$ cat src/rtl/fpu_pkg.sv
// fpu_pkg: shared FPU field widths, extract helpers and unpacked result type
package fpu_pkg;
  localparam int EXP_W = 8;
  localparam int MAN_W = 23;
  localparam int BIAS = 127;
  typedef struct packed {
    logic sign;
    logic [EXP_W:0] exp9;
    logic [MAN_W-1:0] man;
  } res_t;
  function automatic logic [EXP_W-1:0] f_exp(input logic [31:0] v);
    return v[30:23];
  endfunction
  function automatic logic [MAN_W-1:0] f_man(input logic [31:0] v);
    return v[22:0];
  endfunction
  // exp9[8] marks underflow or overflow past 255: flush to signed zero
  function automatic logic [31:0] pack(input res_t r);
    return r.exp9[EXP_W] ? {r.sign, 31'b0} : {r.sign, r.exp9[EXP_W-1:0], r.man};
  endfunction
endpackage

$ cat src/rtl/lzc25.sv
// lzc25: 25-bit leading-zero count, all-zero input gives 255
module lzc25 (
  input  logic [24:0] d,
  output logic [7:0]  z
);
  always_comb begin
    z = 8'd255;
    for (int i = 0; i < 25; i++) if (d[i]) z = 8'(24 - i);
  end
endmodule

$ cat src/rtl/fsub_pipe.sv
// fsub_pipe: 3-stage elastic single-precision subtractor, y = x1 - x2, truncating
module fsub_pipe
  import fpu_pkg::*;
#(
  parameter int TAG_W = 4
) (
  input  logic             clk,
  input  logic             rst,
  input  logic             in_valid,
  output logic             in_ready,
  input  logic [31:0]      x1,
  input  logic [31:0]      x2,
  input  logic [TAG_W-1:0] in_tag,
  output logic             out_valid,
  input  logic             out_ready,
  output logic [31:0]      y,
  output logic [TAG_W-1:0] out_tag
);
  logic s1_v, s1_sign, s1_sub;
  logic [7:0] s1_el;
  logic [24:0] s1_big, s1_sm;
  logic [TAG_W-1:0] s1_tag;
  logic s2_v, s2_sign, s2_sub;
  logic [7:0] s2_el, s2_lzc;
  logic [25:0] s2_r;
  logic [TAG_W-1:0] s2_tag;
  logic s2_adv, s3_adv;
  assign s3_adv = !out_valid | out_ready;
  assign s2_adv = !s2_v | s3_adv;
  assign in_ready = !s1_v | s2_adv;
  // S1: order operands by magnitude so the aligned difference is never negative
  logic gt;
  logic [31:0] x2n, l_op, s_op;
  logic [7:0] de;
  assign gt = x1[30:0] > x2[30:0];
  assign x2n = {~x2[31], x2[30:0]};
  assign l_op = gt ? x1 : x2n;
  assign s_op = gt ? x2n : x1;
  assign de = f_exp(l_op) - f_exp(s_op);
  // S2
  logic [25:0] r_d;
  logic [7:0] lzc_d;
  assign r_d = s1_sub ? {1'b0, s1_big - s1_sm} : {1'b0, s1_big} + {1'b0, s1_sm};
  lzc25 u_lzc (.d(r_d[24:0]), .z(lzc_d));
  // S3: bit 24 of norm is the hidden one, bit 0 the truncated guard
  logic [24:0] norm;
  res_t res;
  logic unused;
  assign norm = s2_r[24:0] << s2_lzc;
  assign unused = ^{norm[24], norm[0]};
  always_comb begin
    res.sign = s2_sign;
    res.exp9 = s2_sub ? {1'b0, s2_el} - {1'b0, s2_lzc} : {1'b0, s2_el} + {8'b0, s2_r[25]};
    res.man = s2_sub ? norm[23:1] : s2_r[25] ? s2_r[24:2] : s2_r[23:1];
  end
  always_ff @(posedge clk) begin
    if (rst) begin
      s1_v <= 1'b0;
      s2_v <= 1'b0;
      out_valid <= 1'b0;
      y <= '0;
      out_tag <= '0;
    end else begin
      if (in_ready) s1_v <= in_valid;
      if (s2_adv) s2_v <= s1_v;
      if (s3_adv) out_valid <= s2_v;
      if (in_ready && in_valid) begin
        s1_sign <= l_op[31];
        s1_sub <= l_op[31] ^ s_op[31];
        s1_el <= f_exp(l_op);
        s1_big <= {1'b1, f_man(l_op), 1'b0};
        s1_sm <= {1'b1, f_man(s_op), 1'b0} >> de;
        s1_tag <= in_tag;
      end
      if (s2_adv && s1_v) begin
        s2_sign <= s1_sign;
        s2_sub <= s1_sub;
        s2_el <= s1_el;
        s2_r <= r_d;
        s2_lzc <= lzc_d;
        s2_tag <= s1_tag;
      end
      if (s3_adv && s2_v) begin
        y <= pack(res);
        out_tag <= s2_tag;
      end
    end
  end
endmodule
$ cat config.mk
export PLATFORM = asap7
export DESIGN_NAME = fsub_pipe
export DESIGN_NICKNAME = d
export VERILOG_FILES = /design/src/rtl/fpu_pkg.sv /design/src/rtl/lzc25.sv /design/src/rtl/fsub_pipe.sv
export SDC_FILE = /design/constraint.sdc
export NUM_CORES = 1
export LEC_CHECK = 0
export ABC_CLOCK_PERIOD_IN_PS = 510
export BUFFER_PORTS_ARGS = -buffer_cell BUFx2_ASAP7_75t_R
export CAP_MARGIN = 10
export CORE_ASPECT_RATIO = 0.75
export CORE_MARGIN = 3
export CORE_UTILIZATION = 25
export CORNER = BC
export DETAILED_ROUTE_END_ITERATION = 8
export RECOVER_POWER = 50
export REMOVE_ABC_BUFFERS = 1
export SETUP_SLACK_MARGIN = 10.0
export SYNTH_ARGS = -nofsm -noshare
export SYNTH_HDL_FRONTEND = slang
export SYNTH_HIERARCHICAL = 1
export SYNTH_MINIMUM_KEEP_SIZE = 0
export SYNTH_SLANG_ARGS = --single-unit
$ cat constraint.sdc
# times in ps, capacitances in fF
create_clock -name clk -period 510 [get_ports clk]
set_input_delay 0 -clock clk [delete_from_list [all_inputs] [get_ports clk]]
set_output_delay 0 -clock clk [all_outputs]
set_load 1 [all_outputs]
==> results of run 1 <==
cell families after synthesis:
logic type,count (synthesis),share of synthesized area
flip-flops,149,0.215
XOR/XNOR,76,0.0607
AND/OR/NAND/NOR,583,0.257
adder cells (fa/ha/maj),50,0.0361
buffers and inverters,325,0.0895
AO/OA/AOI/OAI,602,0.341
layout make-up:
class                   count  area, µm²
repair buffers            360       27.0
clock inverters             7       1.12
well taps                 226       6.59
flip-flops and latches    149       43.4
fillers                  3658        562
multi-input cells        1311        141
clock buffers              24       6.43
inverters                 200       8.79
state kept, by name, indices dropped and copies added (netlist names):
register,count
s2_el,8
s1_sm,25
s1_sign,1
s2_r,26
s2_sub,1
s2_lzc,8
s1_tag,4
s1_el,8
out_valid,1
s1_sub,1
out_tag,4
s1_v,1
s2_tag,4
y,32
s1_big,23
s2_sign,1
s2_v,1
layer usage:
layer / up-vias / wire length (µm)
M1: 6679 / -
M2: 9233 / 2280
M3: 936 / 2230
M4: 82 / 594
M5: 4 / 141
M6: 0 / 3
M7: - / 0
where the power goes:
part           leakage [nW]  internal [mW]  total, mW  switching (mW)
clock                  6.92          0.366      0.578           0.212
combinational           128          0.722       1.34           0.619
sequential             23.2          0.570      0.675           0.105
layout by cell type (no fill, tap or decap), types with 3 or more instances in the layout:
cell,instances
OA211x2,125
AO31x2,3
AO211x2,10
AO21x1,195
AND3x1,45
OR4x1,7
OA22x2,6
OA21x2,92
AO222x2,21
XNOR2x2,47
INVx3,3
BUFx2,330
NAND2x1,117
AOI22x1,7
AND2x2,168
OR3x1,60
BUFx3,29
AOI211x1,8
DFFHQNx1,149
NOR2x1,97
INVx1,198
AOI221x1,4
AO32x1,20
FAx1,10
MAJx2,40
BUFx6f,4
XNOR2x1,5
AND5x1,3
BUFx16f,16
AOI21x1,49
XOR2x2,24
AO221x1,21
OR2x2,56
OA31x2,7
OAI22x1,5
AO22x1,13
OAI21x1,13
AND4x1,15
stage by stage:
step           total power, mW  cell area (µm²)  hold WS, ps  setup WS (ps)  instances
2_1_floorplan             1.78              193        -3.68          -79.5       1660
3_3_place_gp              1.96              210         13.5           3.80       2028
3_5_place_dp              1.97              210         13.8          -1.14       2028
4_1_cts                   2.59              234        0.604           1.31       2273
5_1_grt                   2.68              234         2.17          -3.71       2277
6_report                  2.59              234         2.66           7.88       2277
timing repair:
| action | CTS | global route |
|---|---|---|
| pin swaps | 12 | 12 |
| hold buffers | 214 | 0 |
| gates resized for setup | 2 | 7 |
| setup buffers | 0 | 5 |
| endpoints found under the setup margin | 6 | 8 |
| endpoints found under the hold margin | 44 | 0 |
Yosys cell counts, drive strengths merged (4+ instances only):
master,count,share of area
AND2,170,0.074
AO221,21,0.015
DFFHQN,149,0.21
AOI21,49,0.028
AOI22,7,0.0050
MAJ,40,0.026
AND4,15,0.0076
XOR2,24,0.019
INV,200,0.043
NAND2,118,0.051
OA21,92,0.046
AO21,195,0.084
AOI221,4,0.0040
OA211,125,0.072
AND3,48,0.021
OR2,56,0.024
AO211,10,0.012
BUF,125,0.046
OR3,61,0.027
XNOR2,52,0.042
OA31,7,0.0076
NOR2,98,0.043
AOI211,8,0.0069
AO22,14,0.0092
AO32,20,0.012
OR4,8,0.0041
OAI21,13,0.0075
OA22,6,0.0043
OAI22,5,0.0036
AO222,21,0.018
FA,10,0.010
worst min-delay path by stage:
stage | startpoint | end | depth (start not counted) | slack [ps]
2_1_floorplan | rst | y[2]$_SDFFE_PP0P_ | 1 | -4
3_3_place_gp | rst | y[2]$_SDFFE_PP0P_ | 2 | 13
3_5_place_dp | rst | y[2]$_SDFFE_PP0P_ | 2 | 14
4_1_cts | x1[20] | s1_big[21]$_DFFE_PP_ | 6 | 0.6
5_1_grt | x1[21] | s1_big[22]$_DFFE_PP_ | 6 | 2
6_report | x1[21] | s1_big[22]$_DFFE_PP_ | 6 | 3
worst max-delay path, cell delays in order, from the launching register on:
cell      delay, ps
DFFHQNx1         37
OR2x2            19
MAJx2            20
INVx2             7
FAx1             17
MAJx2            25
MAJx2            21
OA21x2           19
OA31x2           18
OA211x2          25
OA211x2          25
OR4x1            27
AND3x2           16
OR3x1            24
AND5x1           18
OR5x1            34
OA21x2           16
XNOR2x2          21
OR4x1            30
OR2x2            22
NOR2x2            9
AND3x4           21
AO21x1           13
==> results.toml, run 1 <==
[run_status]
outcome = "finished clean"

[synthesis]
ys_warn_count = 33
ys.flop_type = "DFFHQNx1"
avgSynthCellArea_um2 = 0.113
synth-seq-cells = 149
synth-seq-area-share = 0.215
syn_area_um2 = 202
ys_async_sr_fraction = 0
syn_inst = 1785
synth_cell_types = 48

[routing]
avgRoutedWirePerCell_um = 2.31
antenna_left = 0
drt_wl_total_mm = 5.25
drt_iter0_drc = 404
dr.pass1.iters = 4
vias = 16900
via_per_inst = 7.44
drc_errors = 0

[final_layout]
utilization = 0.294
diodes = 0
drive_gt1_frac = 0.490
synthToLayoutAreaGrowth_pct = 15.8
nNetsFinal = 2121

[pwr]
power_density_nw_per_um2 = 11100
irDropWorstVdd_uv = 4760
leakage_nw = 158

[place]
io_buffers = 109
gp_congestion = 0.580
hpwl_mm = 4.20

[global_routing]
grt_pass1_vias = 15100
grt_max_degree = 65
grt-ovfl-total = 0
grt.m4_usage = 0.0201
gr-usage-m3 = 0.0910
m2_usage = 0.131
grt_use_total = 0.0518
busiest_layer = "M2"
grt_first_pass_wirelength_mm = 8.03

[critical_path]
startpoint_type = "register"
r2r-start = "s1_sm[1]$_SDFFCE_PP0P_"
required_ps = 557
crit_start = "s1_sm[1]$_SDFFCE_PP0P_"
cp.arrival_ps = 549
reg2reg_slack_ps = 8
worstReg2RegEnd = "s2_lzc[5]$_DFFE_PP_"
crit_path_end = "s2_lzc[5]$_DFFE_PP_"
r2r.worst_path.cells = 22
critPathMaxFanout = 3
criticalPathCategory = "register to register"
endpoint_kind = "register"

[clocking]
clk_latency_ps = 63
htree_levels = 4
cts_buffers = 17
numClockSinks = 149
root_buffer = "BUFx8"
cts.clk_slew.worst_paths_ps = 10
clk_path_buf_depth = 2
cts_tree = "built"

[die]
core-area_um2 = 797
ios = 110
die_h_um = 30.6
die_x_um = 38.8
die-area_um2 = 1190
rows = 90
start_util = 0.254

[sta]
fmax_ghz = 1.99
fin_skew_ps = 9.46
final_hold_viol_count = 0
tns_ps = 0
drv_slew = 0
final.min_clock_period_ps = 502
final-setup-viol-count = 0
slew_headroom = 0.331
rsz0062_at_grt = "yes"
fin_crit_sh = 0.985
tightest_slew_ps = 214

[worst_hold_path]
hp-class = "input pin to register"

[flow_run]
cap_violations = 0
(Power assumes the default switching activity.)
==> inputs of run 2 (changes only) <==
- ABC_AREA: unset -> 1
==> run 2 against run 1 <==
The run now ends with hold timing unresolved. Non-clock buffer count up 43. Largest power group unchanged. Register-to-register slack got worse by 5 ps. Count of clock-buffer cells in the layout unchanged. Hold slack got worse by 4.0 ps.
==> results.toml, run 2 <==
[sta]
fmax_ghz = 1.97
tightest_slew_ps = 163
setup_ws_ps = 2.84
final-setup-viol-count = 0
final_hold_viol_count = 1
tns_ps = 0
slew_headroom = 0.490
rsz0062_at_grt = "yes"
fin_skew_ps = 14.2
drv_slew = 0
whs_ps = -1.39
fin_crit_sh = 0.994
final.min_clock_period_ps = 507

[pwr]
power_density_nw_per_um2 = 12900
irDropWorstVdd_uv = 3870
leakage_nw = 154
seq_power_share = 0.217
p_int_mw = 1.86
p_switching_mw = 1.35
p_comb_frac = 0.583
p_sw_frac = 0.420
p_clk_frac = 0.200

[clocking]
cts_tree = "built"
numClockSinks = 149
clk_latency_ps = 71
cts_buffers = 17
root_buffer = "BUFx8"
htree_levels = 4
cts.clk_slew.worst_paths_ps = 11
clk_path_buf_depth = 2

[global_routing]
grt_pass1_vias = 15500
grt_use_total = 0.0517
grt-ovfl-total = 0
grt_first_pass_wirelength_mm = 8.27
grt_max_degree = 43

[final_layout]
largest-register = "y"
reg_top3 = "y: 32 flops, s2_r: 26 flops, s1_sm: 25 flops"
seqCellArea_um2 = 43.4
final_common_cell = "BUFx2"
synthToLayoutAreaGrowth_pct = 17.6
utilization = 0.299
multiInputGateArea_um2 = 148
drive_gt1_frac = 0.310
largest_register_ffs = 32
nFillCells = 3974
diodes = 0
nNetsFinal = 2374
layout_common_cells = "BUFx2, NOR2x1, INVx1"

[routing]
vias = 17200
drc_errors = 0
wl_m2_mm = 2.42
m4RoutedLength_um = 479
dr.pass1.iters = 4
antenna_left = 0
wl_m3_mm = 2.28
via_per_inst = 6.77
drt_wl_total_mm = 5.32
drt_iter0_drc = 279
avgRoutedWirePerCell_um = 2.10

[synthesis]
synth_area_leaders = "DFFHQNx1, NOR2x1, AO21x1, OAI21x1, AOI21x1"
ys.flop_type = "DFFHQNx1"
synth_cell_types = 38
syn_inst = 1973
syn_area_um2 = 212
avgSynthCellArea_um2 = 0.107
synth.cells.most_frequent = "INVx1, NOR2x1, AO21x1"
ys_warn_count = 33
yosysTopAreaCell = "DFFHQNx1"
synth-seq-area-share = 0.205
ys_async_sr_fraction = 0
yosys.area.top_type_share = 0.205
synth-seq-cells = 149

[run_status]
outcome = "finished with violations"
violations = "hold timing"

[place]
gp_congestion = 0.570
dp_slack_ps = -0.800
hpwl_mm = 4.25
io_buffers = 109

[critical_path]
cp.arrival_ps = 560
cpMostUsedCell = "INVx1"
critPathSlowestCell = "DFFHQNx1"
startpoint_type = "register"
required_ps = 563
critPathMaxStageDelay_ps = 45
crit_family = "simple AND/OR/NAND/NOR gates"
critPathMaxFanout = 3
endpoint_kind = "register"
crit_buf_inv = 5
criticalPathCategory = "register to register"

[die]
core-area_um2 = 834
die-area_um2 = 1240
start_util = 0.254
rows = 92
die_x_um = 39.6
ios = 110
die_h_um = 31.2

[flow_run]
cap_violations = 0

[worst_hold_path]
hp-class = "input pin to register"
## run 2: changes by cell type after synthesis, sizes merged, moves of 32 or more
cell | previous run | this run
AO22 | 14 | 46
AOI21 | 49 | 124
AO21 | 195 | 279
OAI21 | 13 | 131
INV | 200 | 292
OA211 | 125 | 5
AND2 | 170 | 106
XOR2 | 24 | 57
NOR2 | 98 | 289
OR2 | 56 | 4
NAND2 | 118 | 153
OR3 | 61 | 1
## run 2: power groups by stage
stage | registers, mW | clock network (mW) | logic (mW)
finish | 0.697 | 0.643 | 1.87
global route | 0.704 | 0.664 | 1.97
CTS | 0.698 | 0.647 | 1.87
detailed placement | 0.711 | 0 | 1.79
global placement | 0.710 | 0 | 1.79
floorplan | 0.720 | 0 | 1.55
## run 2: metal layers
| metal | GRT usage | vias to the layer above | part of all wire |
|---|---|---|---|
| M7 | 0 | - | 0 |
| M6 | 0 | 0 | 0 |
| M5 | 0.0108 | 0 | 0.026 |
| M4 | 0.0175 | 90 | 0.090 |
| M3 | 0.0912 | 693 | 0.43 |
| M2 | 0.132 | 9322 | 0.45 |
| M1 | - | 7054 | - |
## run 2: stage by stage
step / instances / area (µm²) / total power [mW] / hold WS (ps)
6_report: 2534 / 249 / 3.21 / -1.39
5_1_grt: 2534 / 249 / 3.33 / 0.142
4_1_cts: 2529 / 249 / 3.21 / 0.979
3_5_place_dp: 2245 / 222 / 2.51 / 15.7
3_3_place_gp: 2245 / 222 / 2.50 / 15.7
2_1_floorplan: 1870 / 204 / 2.27 / 2.65
## run 2: layout make-up
class,instances,share of cell area
clock buffers,24,0.0292
clock inverters,6,0.00322
inverters,292,0.0518
multi-input cells,1429,0.593
flip-flops and latches,149,0.174
well taps,231,0.0270
repair buffers,403,0.121
## run 2: worst paths after layout
path,startpoint,to,slack (ps),cells after the start
min,x1[5],s1_big[6]$_DFFE_PP_,-1,7
max,s1_big[1]$_DFFE_PP_,s2_lzc[5]$_DFFE_PP_,3,29
max reg2reg,s1_big[1]$_DFFE_PP_,s2_lzc[5]$_DFFE_PP_,3,29
min reg2reg,s1_el[0]$_DFFE_PP_,s2_el[0]$_DFFE_PP_,36,1
## run 2: timing repair
action	CTS	global route
endpoints found under the setup margin	2	5
hold endpoints to repair	71	1
gates resized for setup	1	1
pin swaps	6	4
setup buffers	9	4
hold buffers	245	1
## run 2: kinds of logic after synthesis
kind of cell               share of synthesized area
DFF                                            0.205
AOI/OAI and AO/OA                              0.348
and+or+nand+nor                                0.273
adders and majority gates                     0.0152
buffers and inverters                         0.0977
xor gates and xnor gates                      0.0614
## run 2: tightest hold or removal path: cells and delay by family
kind / cells / cell delay (ps)
buffers and inverters: 5 / 68
AOI/OAI and AO/OA: 1 / 5
and+or+nand+nor: 1 / 7
==> inputs of run 3 (changes only) <==
- PLACE_DENSITY: unset -> 0.41
==> run 3 against run 2 <==
The run ends with setup timing unresolved. Clock power decreased by 3%. Critical endpoint unchanged. Core utilization decreased by 0.16 points. Cell area decreased by 0.54%. Maximum frequency decreased by 0.80%. Critical path type unchanged. Clock skew decreased by 6.6 ps.
==> results.toml, run 3 (synthesized netlist as in run 2, its figures left out) <==
[sta]
tightest_slew_ps = 173
fin_skew_ps = 7.58
rsz0062_at_grt = "yes"
fin_crit_sh = 1.00
drv_slew = 0
fmax_ghz = 1.96
final-setup-viol-count = 2
whs_ps = 5.76
setup_ws_ps = -1.23
tns_ps = -2.37
final_hold_viol_count = 0
slew_headroom = 0.458
final.min_clock_period_ps = 511

[final_layout]
final_common_cell = "BUFx2"
layout_common_cells = "BUFx2, NOR2x1, INVx1"
synthToLayoutAreaGrowth_pct = 16.9
fin_cells = 2520
largest-register = "y"
reg_top3 = "y: 32 flops, s2_r: 26 flops, s1_sm: 25 flops"
diodes = 0
drive_gt1_frac = 0.308
nNetsFinal = 2359
largest_register_ffs = 32

[critical_path]
startpoint_type = "register"
r2r-start = "s1_sm[1]$_SDFFCE_PP0P_"
r2r.worst_path.cells = 29
cp.arrival_ps = 562
critPathSlowestCell = "DFFHQNx1"
endpoint_kind = "register"
cpMostUsedCell = "INVx1"
critPathMaxFanout = 3
worstReg2RegEnd = "s2_lzc[5]$_DFFE_PP_"
critPathMaxStageDelay_ps = 41
reg2reg_slack_ps = -1
required_ps = 561
criticalPathCategory = "register to register"

[pwr]
p_total_mw = 3.21
irDropWorstVdd_uv = 3380
leakage_nw = 153
power_density_nw_per_um2 = 12900

[worst_hold_path]
hold_depth = 7
hp-class = "input pin to register"
hp-start = "x1[0]"
worst_hold_path.endpoint = "s1_big[1]$_DFFE_PP_"

[routing]
drc_errors = 0
vias = 17100
antenna_left = 0
via_per_inst = 6.77
drt_iter0_drc = 240
avgRoutedWirePerCell_um = 2.31
dr.pass1.iters = 5
drt_wl_total_mm = 5.82

[die]
die_h_um = 31.2
rows = 92
die_x_um = 39.6
die-area_um2 = 1240
ios = 110
core-area_um2 = 834
start_util = 0.254

[place]
placed_cells = 2247
gp_congestion = 0.555
dp_slack_ps = -4.60
hpwl_mm = 4.71
io_buffers = 109

[global_routing]
grt_first_pass_wirelength_mm = 8.88
grt_max_degree = 49
grt_use_total = 0.0566
grt-ovfl-total = 0
grt_pass1_vias = 15900

[clocking]
numClockSinks = 149
htree_levels = 4
cts.clk_slew.worst_paths_ps = 11
cts_tree = "built"
root_buffer = "BUFx8"
clk_path_buf_depth = 2
clk_latency_ps = 64
cts_buffers = 17

[run_status]
violations = "setup timing"
outcome = "finished with violations"

[flow_run]
cap_violations = 0
[run 3: cell types whose count changed in the layout (fill, tap and decap cells not counted)]
cell,change
BUFx2,-10
NOR2x1,-1
BUFx12,+3
INVx3,+1
NOR2x2,+1
INVx5,+2
CKINVDCx5p33,-1
BUFx3,-9
INVx2,+2
INVx6,-1
BUFx24,-2
BUFx6f,+2
BUFx4f,+1
INVx1,-2
[run 3: power breakdown]
part / switching [mW] / total [mW] / internal, mW / leakage, nW
logic: 1.06 / 1.89 / 0.830 / 122
registers: 0.0918 / 0.696 / 0.605 / 23.7
clock network: 0.217 / 0.624 / 0.407 / 7.59
total: 1.37 / 3.21 / 1.84 / 153
[run 3: critical path, delay by kind of cell (launching register included)]
kind                     cells  cell delay [ps]
AND/OR/NAND/NOR             11              186
XOR/XNOR                     1               30
AO/OA/AOI/OAI                8              108
buffers and inverters        5               48
flip-flops                   1               41
adder cells (fa/ha/maj)      4               83
[run 3: how the worst max path moves through the flow]
stage,start,endpoint,slack [ps],cells after the start
finish,s1_sm[1]$_SDFFCE_PP0P_,s2_lzc[5]$_DFFE_PP_,-1,29
global route,s1_sm[1]$_SDFFCE_PP0P_,s2_lzc[6]$_DFFE_PP_,-19,29
CTS,s1_sm[1]$_SDFFCE_PP0P_,s2_lzc[6]$_DFFE_PP_,1,29
detailed placement,s1_sm[1]$_SDFFCE_PP0P_,s2_lzc[6]$_DFFE_PP_,-5,29
global placement,s1_sm[1]$_SDFFCE_PP0P_,s2_lzc[5]$_DFFE_PP_,-3,29
floorplan,x1[23],s1_sm[7]$_SDFFCE_PP0P_,-101,18
[run 3: area by class of cell]
class,count,area (µm²)
sequential,149,43.4
multi-input combinational,1429,148
inverter,292,12.9
tap,231,6.74
fill,4136,586
clock inverter,7,0.642
timing repair buffer,388,29.1
clock buffer,24,7.07
[run 3: layer usage]
| layer | vias to the layer above | track usage | routed length [µm] |
|---|---|---|---|
| M6 | 0 | 0 | 0 |
| M4 | 95 | 0.0164 | 354 |
| M1 | 7024 | - | - |
| M3 | 561 | 0.100 | 2480 |
| M7 | - | 0 | 0 |
| M2 | 9387 | 0.147 | 2840 |
| M5 | 0 | 0.0116 | 140 |
[run 3: repair_timing]
item	in CTS	in global routing
endpoints found under the setup margin	2	5
pin swaps	3	0
setup buffers	3	2
hold endpoints to repair	85	0
gates resized for setup	4	0
hold buffers	237	0
gates cloned	0	0
[run 3: stage by stage]
step | instance area [µm²] | utilization
after floorplan | 204 | -
after global placement | 222 | 0.267
after detailed placement | 222 | 0.267
after CTS | 248 | 0.297
after global routing | 248 | 0.297
final | 248 | 0.297
